--- config.mk ---
export PLATFORM = ihp-sg13g2
export DESIGN_NAME = mips_eu_sequencer
export DESIGN_NICKNAME = d
export VERILOG_FILES = /design/src/rtl/mips_eu_sequencer.sv
export SDC_FILE = /design/constraint.sdc
export NUM_CORES = 1
export LEC_CHECK = 0
export BUFFER_PORTS_ARGS = -buffer_cell sg13g2_buf_4
export CAP_MARGIN = 20
export CORE_AREA = 18 18 85 88
export CTS_BUF_LIST = sg13g2_buf_8
export DETAILED_ROUTE_END_ITERATION = 10
export DIE_AREA = 0 0 103 106
export PLACE_DENSITY = 0.83
export SYNTH_ARGS = -nofsm -noshare
export SYNTH_HDL_FRONTEND = slang
export SYNTH_SLANG_ARGS = --single-unit
--- constraint.sdc ---
create_clock -name clk -period 1 [get_ports clk]
set_clock_uncertainty 0.05 [all_clocks]
set_input_delay 0.15 -clock clk [delete_from_list [all_inputs] [get_ports clk]]
set_output_delay 0.15 -clock clk [all_outputs]
set_load 0.005 [all_outputs]
--- src/rtl/mips_eu_sequencer.sv ---
// Multi-cycle control FSM for the MIPS execution unit: fetch handshake, EU controls, RAM handshake.
// Optional performance counters (retired_cnt, stall_cnt) are built when EU_SEQ_PERF_EN is defined.
module mips_eu_sequencer #(
   parameter int unsigned MEM_TIMEOUT = 15
) (
   input  logic        clk,
   input  logic        rst_n,
   input  logic        instr_valid,
   output logic        instr_ready,
   input  logic [5:0]  opcode,
   input  logic        Zero,
   input  logic        mem_ack,
   output logic        mem_req,
   output logic        mem_we,
   output logic        RegDst,
   output logic        ALUSrc,
   output logic [1:0]  ALUOp,
   output logic        RegWrite,
   output logic        MemtoReg,
   output logic        branch_taken,
   output logic        illegal_op,
   output logic        bus_err
`ifdef EU_SEQ_PERF_EN
   ,
   output logic [31:0] retired_cnt,
   output logic [31:0] stall_cnt
`endif
);

   localparam logic [5:0] OP_R    = 6'h00;
   localparam logic [5:0] OP_ADDI = 6'h08;
   localparam logic [5:0] OP_LW   = 6'h23;
   localparam logic [5:0] OP_SW   = 6'h2B;
   localparam logic [5:0] OP_BEQ  = 6'h04;
   localparam logic [8:0] TMO_LIMIT = 9'(MEM_TIMEOUT);

   typedef enum logic [2:0] {
      S_IDLE,
      S_DECODE,
      S_EXEC,
      S_MEM,
      S_WB
   } state_t;

   state_t      state_q, state_d;
   logic [5:0]  op_q;
   logic [7:0]  tmo_q, tmo_d;
   logic [8:0]  tmo_inc;
   logic        br_d, ill_d, berr_d;
   logic        ctl_act;
   logic        op_ok;

   always_comb begin
      state_d = state_q;
      tmo_d   = '0;
      tmo_inc = {1'b0, tmo_q} + 9'd1;
      br_d    = 1'b0;
      ill_d   = 1'b0;
      berr_d  = 1'b0;
      op_ok   = op_q inside {OP_R, OP_ADDI, OP_LW, OP_SW, OP_BEQ};
      case (state_q)
         S_IDLE: begin
            if (instr_valid && instr_ready) state_d = S_DECODE;
         end
         S_DECODE: begin
            if (op_ok) begin
               state_d = S_EXEC;
            end else begin
               ill_d   = 1'b1;
               state_d = S_IDLE;
            end
         end
         S_EXEC: begin
            case (op_q)
               OP_R, OP_ADDI: state_d = S_WB;
               OP_LW, OP_SW:  state_d = S_MEM;
               default: begin
                  // only beq reaches here; Zero is sampled on the way out
                  br_d    = Zero;
                  state_d = S_IDLE;
               end
            endcase
         end
         S_MEM: begin
            // an ack arriving on the timeout cycle still completes the access
            if (mem_ack) begin
               state_d = (op_q == OP_LW) ? S_WB : S_IDLE;
            end else if (tmo_inc >= TMO_LIMIT) begin
               berr_d  = 1'b1;
               state_d = S_IDLE;
            end else begin
               tmo_d = tmo_inc[7:0];
            end
         end
         S_WB:    state_d = S_IDLE;
         default: state_d = S_IDLE;
      endcase
      ctl_act = (state_d == S_EXEC) || (state_d == S_MEM) || (state_d == S_WB);
   end

   // Outputs are registered from the next state, so they line up with the state they describe.
   always_ff @(posedge clk) begin
      if (!rst_n) begin
         state_q      <= S_IDLE;
         tmo_q        <= '0;
         instr_ready  <= 1'b0;
         mem_req      <= 1'b0;
         mem_we       <= 1'b0;
         RegDst       <= 1'b0;
         ALUSrc       <= 1'b0;
         ALUOp        <= 2'b00;
         RegWrite     <= 1'b0;
         MemtoReg     <= 1'b0;
         branch_taken <= 1'b0;
         illegal_op   <= 1'b0;
         bus_err      <= 1'b0;
      end else begin
         state_q      <= state_d;
         tmo_q        <= tmo_d;
         instr_ready  <= (state_d == S_IDLE);
         mem_req      <= (state_d == S_MEM);
         mem_we       <= ctl_act && (op_q == OP_SW);
         RegDst       <= ctl_act && (op_q == OP_R);
         ALUSrc       <= ctl_act && ((op_q == OP_ADDI) || (op_q == OP_LW) || (op_q == OP_SW));
         ALUOp        <= !ctl_act          ? 2'b00 :
                         (op_q == OP_R)    ? 2'b10 :
                         (op_q == OP_BEQ)  ? 2'b01 : 2'b00;
         RegWrite     <= (state_d == S_WB);
         MemtoReg     <= ctl_act && (op_q == OP_LW);
         branch_taken <= br_d;
         illegal_op   <= ill_d;
         bus_err      <= berr_d;
      end
   end

   // Opcode is datapath; it is only meaningful after an accept, so it carries no reset.
   always_ff @(posedge clk) begin
      if ((state_q == S_IDLE) && instr_valid && instr_ready) op_q <= opcode;
   end

`ifdef EU_SEQ_PERF_EN
   logic retire, stall;

   always_comb begin
      retire = (state_q == S_WB) ||
               ((state_q == S_EXEC) && (op_q == OP_BEQ)) ||
               ((state_q == S_MEM) && mem_ack && (op_q == OP_SW));
      stall  = (state_q == S_MEM) && !mem_ack;
   end

   always_ff @(posedge clk) begin
      if (!rst_n) begin
         retired_cnt <= '0;
         stall_cnt   <= '0;
      end else begin
         if (retire) retired_cnt <= retired_cnt + 32'd1;
         if (stall)  stall_cnt   <= stall_cnt + 32'd1;
      end
   end
`endif

endmodule

; Word level (Yosys, flattened, before mapping)
; Index checks and enable logic that the tools add are counted.
[totals]
elab_cells = 65
regBits = 29
input_bits = 11
[classes]
add_sub_neg = 1
bitwise = 4
magnitude_cmp = 1
reduce_logical = 23
n_eq_ne = 10
mux = 11
[op_table]
columns = op, n
row1 = 3-bit by 2-bit == test with 1-bit output (second input constant), 4
row2 = 6-bit == test (second input constant), 2
row3 = 3-bit 2-to-1 mux, 4
row4 = 3-bit one-hot mux with 4 select lines, 1
row5 = 8-bit by 1-bit adder with 9-bit output (second input constant), 1
row6 = 9-bit by 4-bit greater-or-equal comparator with 1-bit output (second input constant), 1
row7 = 1-bit logical AND, 7
row8 = 6-bit by 3-bit == test with 1-bit output (second input constant), 1
row9 = 6-bit by 4-bit == test with 1-bit output (second input constant), 1
row10 = 3-bit zero test, 2
row11 = 6-bit zero test, 1
row12 = 3-bit one-hot mux with 2 select lines, 1
row13 = 3-bit OR reduction, 2
row14 = 6-bit OR reduction, 1
row15 = 5-bit nonzero test, 1
row16 = 1-bit logical OR, 4
row17 = 2-bit 2-to-1 mux, 2
row18 = 1-bit inverter, 4
row19 = 2-bit AND reduction, 2
row20 = 2-bit OR reduction, 2
row21 = 4-bit OR reduction, 1
row22 = 3-bit by 1-bit == test with 1-bit output (second input constant), 1
row23 = 3-bit == test (second input constant), 1
row24 = 1-bit 2-to-1 mux, 3

; Logic depth before layout (Yosys ltp)
[logic_depth]
word_depth = 10
depth_mapped = 5
ltp_nobuf = 5

; Worst setup path before layout
; Ideal clock, no wire load.
[synth_path]
kind = register to register
start = register tmo_q[1]
end = register ALUOp[1]
path_buffers = 0
arrival_ns = 0.757
setup_ns = 0.127
setup_slack_ns = 0.066
period_less_slack_ns = 0.934
stages_incl_launch_ff = 6
path_cell_list = dfrbpq_1 nand3_1 and2_1 a21o_2 nor3_2 nor3_1
[synth_via]
elab_chain_len = 9
word_cells_on_any_way = 11
[synth_lines]
columns = element, line
row1 = from (decl), 47  ; logic [7:0] tmo_q, tmo_d;
row2 = from (signal assigned), 119  ; tmo_q <= tmo_d;
row3 = 8-bit by 1-bit adder with 9-bit output *, 56  ; tmo_inc = {1'b0, tmo_q} + 9'd1;
row4 = 9-bit by 4-bit greater-or-equal comparator with 1-bit output *, 88  ; end else if (tmo_inc >= TMO_LIMIT) begin
row5 = 3-bit 2-to-1 mux *, 88
row6 = 3-bit 2-to-1 mux *, 86  ; if (mem_ack) begin
row7 = 3-bit one-hot mux with 4 select lines *, 61  ; case (state_q)
row8 = 3-bit by 2-bit == test with 1-bit output, 98  ; ctl_act = (state_d == S_EXEC) || (state_d == S_MEM) || (state_d == S_WB);
row9 = 1-bit logical OR, 98
row10 = 1-bit logical OR *, 98
row11 = 2-bit AND reduction (no source line) *, n/a
row12 = to (signal assigned), 125  ; ALUOp <= !ctl_act ? 2'b00 :
row13 = to (decl), 17  ; output logic [1:0] ALUOp,
; Mark *: on every way between the ends. The rest lies on a longest branch, timed or not.
; A chain may end at the register's enable or synchronous reset.

; Worst setup path after layout
[layout_path]
start = register op_q[0]
end = register RegDst
[layout_via]
elab_chain_len = 8
word_cells_on_any_way = 19
[layout_lines]
columns = element, line
row1 = from (decl), 46  ; logic [5:0] op_q;
row2 = from (signal assigned), 138  ; if ((state_q == S_IDLE) && instr_valid && instr_ready) op_q <= opcode;
row3 = 6-bit == test (tied with other cells), "60, 74, 87"
row4 = 2-bit OR reduction (tied with other cells), 74  ; case (op_q)
row5 = 3-bit one-hot mux with 2 select lines (tied with other cells), 74
row6 = 3-bit one-hot mux with 4 select lines, 61
row7 = 3-bit by 2-bit == test with 1-bit output, 98
row8 = 1-bit logical OR (2 in a row), 98
row9 = 1-bit logical AND *, 123  ; RegDst <= ctl_act && (op_q == OP_R);
row10 = to (signal assigned), 123
row11 = to (decl), 15  ; output logic RegDst,
; Marks and branches as above.

==> qor.yml <==
fin_ws_ns: -0.0229
num_vias: 928
die_h_um: 106
grt_antenna_before_repair: 0
worstSetupEndpoint: "RegDst"
clk_pin_slew_ns: 0.03
drv_fanout: 0
r2r_end: "RegDst"
yosys_warnings: 1
remaining_drc_errors: 0
synth_top_cell_area_share: 0.643
p_sw_frac: 0.159
critPathMaxStageDelay_ns: 0.21
finalWirelength_mm: 3.76
end_kind: "register"
grt_first_pass_wirelength_mm: 5.72
cts_tree: "built"
total_leakage_power_nw: 114
chipWidth_um: 103
diodes: 0
max_slew_margin: 0.913
seqPwrFrac: 0.657
drive_gt1_frac: 0.261
slew_violations: 0
max_freq_ghz: 0.978
post_drt_wl_per_cell_um: 20.5
cts-root-buf: "buf_8"
cp.required_ns: 0.97
fin_crit_ns: 1.02
ir_worst_vdd_uv: 6160
gp_congestion: 0.492
grt-ovfl-total: 0
htree_num_levels: 2
pwr-share-comb: 0.097
timing.rr.start: "op_q[0]"
drv_cap: 0
min_period_over_period: 1.02
drt-vias-per-instance: 5.04
whs_ns: 0.118
layout.nets: 197
fill_cells: 207
metal2Wirelength_mm: 2.22
hp-class: "in -> reg"
die-area_sq_um: 10900
seq_area_frac_synth: 0.643
coreArea_sq_um: 4540
violations: "setup timing"
setup_viol: 3
critPathMostFrequentCell: "nor3_2"
grt_usage: 0.0492
ant_nets: 0
tapCellCount: 0
arrival_ns: 0.99
dp_hpwl_mm: 2.68
clk_path_buf_depth: 2
yosysTopAreaCell: "dfrbpq_1"
grt_max_degree: 9
design.portCount: 23
wl_metal4_um: 191
synthTopCellsByArea: "dfrbpq_1 (64%), mux2_1 (4.3%), nor2_1 (3.7%)"
dr_wl_metal3_mm: 1.35
crit_path_top_delay_cell: "nor3_2"
worst_pin_slew_ns: 0.218
pwr-share-clk: 0.246
worst_setup_path_start_kind: "register"
synthDistinctLibCells: 28
critical_path.max_fanout: 6
power_density_nw_per_um2: 816
regToRegSetupSlack_ns: -0.02
grt_pass1_vias: 938
hold_viol: 0
portBuffers: 22
cts_hold_buffers: 0
finalInstanceArea_sq_um: 3040
internal_power_w: 0.00209
startpoint: "op_q[0]"
post-place-cells: 169
final_cell_mix: "tiehi (28), dfrbpq_1 (25), buf_1 (23)"
status: "finished with violations"
power_switching_w: 0.000394
ys_ff_latch: 28
syn_to_final_growth_pct: 42.6
drt_iter0_drc: 61
yosys_most_used_dff: "dfrbpq_1"
clock-sinks: 28
cts_buffers: 5
worst-r2r-cell-count: 5
start_util: 0.470
layout_commonest_cell: "tiehi"
final_cells: 184
avgSynthCellArea_sq_um: 20.7
first_pass_iters: 4
syn_area_sq_um: 2130
rsz0062_at_grt: "true"
num_rows: 18
final_util: 0.670
postPlaceCellArea_sq_um: 2770
syn_inst: 103
clock_latency_ns: 0.14
crit_type: "reg -> reg"
crit_chain: "and3_2 -> and4_1 -> a21o_2 -> nor3_2 -> nor3_2"
## per-stage QoR
step	power (W)	setup slack (ns)	setup TNS [ns]
4_1_cts	0.00245	-0.0127	-0.0127
6_report	0.00248	-0.0229	-0.0560
3_3_place_gp	0.00182	-0.00841	-0.00841
3_5_place_dp	0.00183	-0.0413	-0.120
5_1_grt	0.00256	-0.0866	-0.427
2_1_floorplan	0.00175	0.0658	0
## layer usage
layer   up-vias  track usage  share of wire
Metal1      508            -              -
Metal2      393        0.146           0.59
Metal3       27       0.0623           0.36
Metal4        0      0.00233          0.051
Metal5        -            0              0
## Yosys cell counts, types with 3 or more instances
master and n:
nand3_1 4, nor4_1 3, nor3_1 5, inv_1 4
nand2b_1 4, nor3_2 3, nor2_1 11, nor2b_1 4
and2_1 5, nand2_1 5, dfrbpq_1 28, mux2_1 5
## sequential cells by signal, indices dropped and copies added, names as in the netlist
| signal | flops |
|---|---|
| ALUSrc | 1 |
| RegWrite | 1 |
| MemtoReg | 1 |
| ALUOp | 2 |
| op_q | 6 |
| illegal_op | 1 |
| instr_ready | 1 |
| tmo_q | 8 |
| mem_req | 1 |
| mem_we | 1 |
| bus_err | 1 |
| branch_taken | 1 |
| RegDst | 1 |
| state_q | 2 |
## worst min-delay path by stage
stage | start | endpoint | slack [ns] | depth (start not counted)
floorplan | rst_n | RegWrite | 0.19 | 1
global placement | tmo_q[0] | tmo_q[0] | 0.23 | 1
detailed placement | tmo_q[0] | tmo_q[0] | 0.24 | 1
CTS | opcode[2] | op_q[2] | 0.12 | 3
global route | opcode[2] | op_q[2] | 0.12 | 3
finish | opcode[2] | op_q[2] | 0.12 | 3
## worst max-delay path, delay by kind of cell (launching register included)
| kind | cells | cell delay (ns) |
|---|---|---|
| AOI/OAI and AO/OA | 1 | 0.15 |
| DFF | 1 | 0.19 |
| and+or+nand+nor | 4 | 0.51 |
## power by group through the flow
| stage | Clock (W) | Combinational [W] | Sequential (W) |
|---|---|---|---|
| floorplan | 0 | 0.000113 | 0.00163 |
| global placement | 0 | 0.000185 | 0.00163 |
| detailed placement | 0 | 0.000193 | 0.00163 |
| CTS | 0.000619 | 0.000208 | 0.00163 |
| global route | 0.000662 | 0.000264 | 0.00163 |
| finish | 0.000609 | 0.000241 | 0.00163 |
## logic make-up after synthesis
family                    count (synthesis)  synth area share
AOI/OAI and AO/OA                         7            0.0357
and+or+nand+nor                          53             0.237
buffers and inverters                     5            0.0145
other                                     2           0.00681
muxes                                     5            0.0426
xor gates and xnor gates                  3            0.0204
DFF                                      28             0.643
## layout make-up
class,count,area (sq um),area share
inverter,4,21.8,0.00716
timing repair buffer,47,519,0.171
clock buffer,5,118,0.0388
sequential,28,1380,0.453
tie,32,232,0.0764
multi-input combinational,68,773,0.254
## what timing repair did
item | CTS | global route
gates resized for setup | 5 | 7
pin swaps | 8 | 11
endpoints found under the setup margin | 13 | 17
setup buffers | 6 | 4
Power figures use the tool's default switching activity.
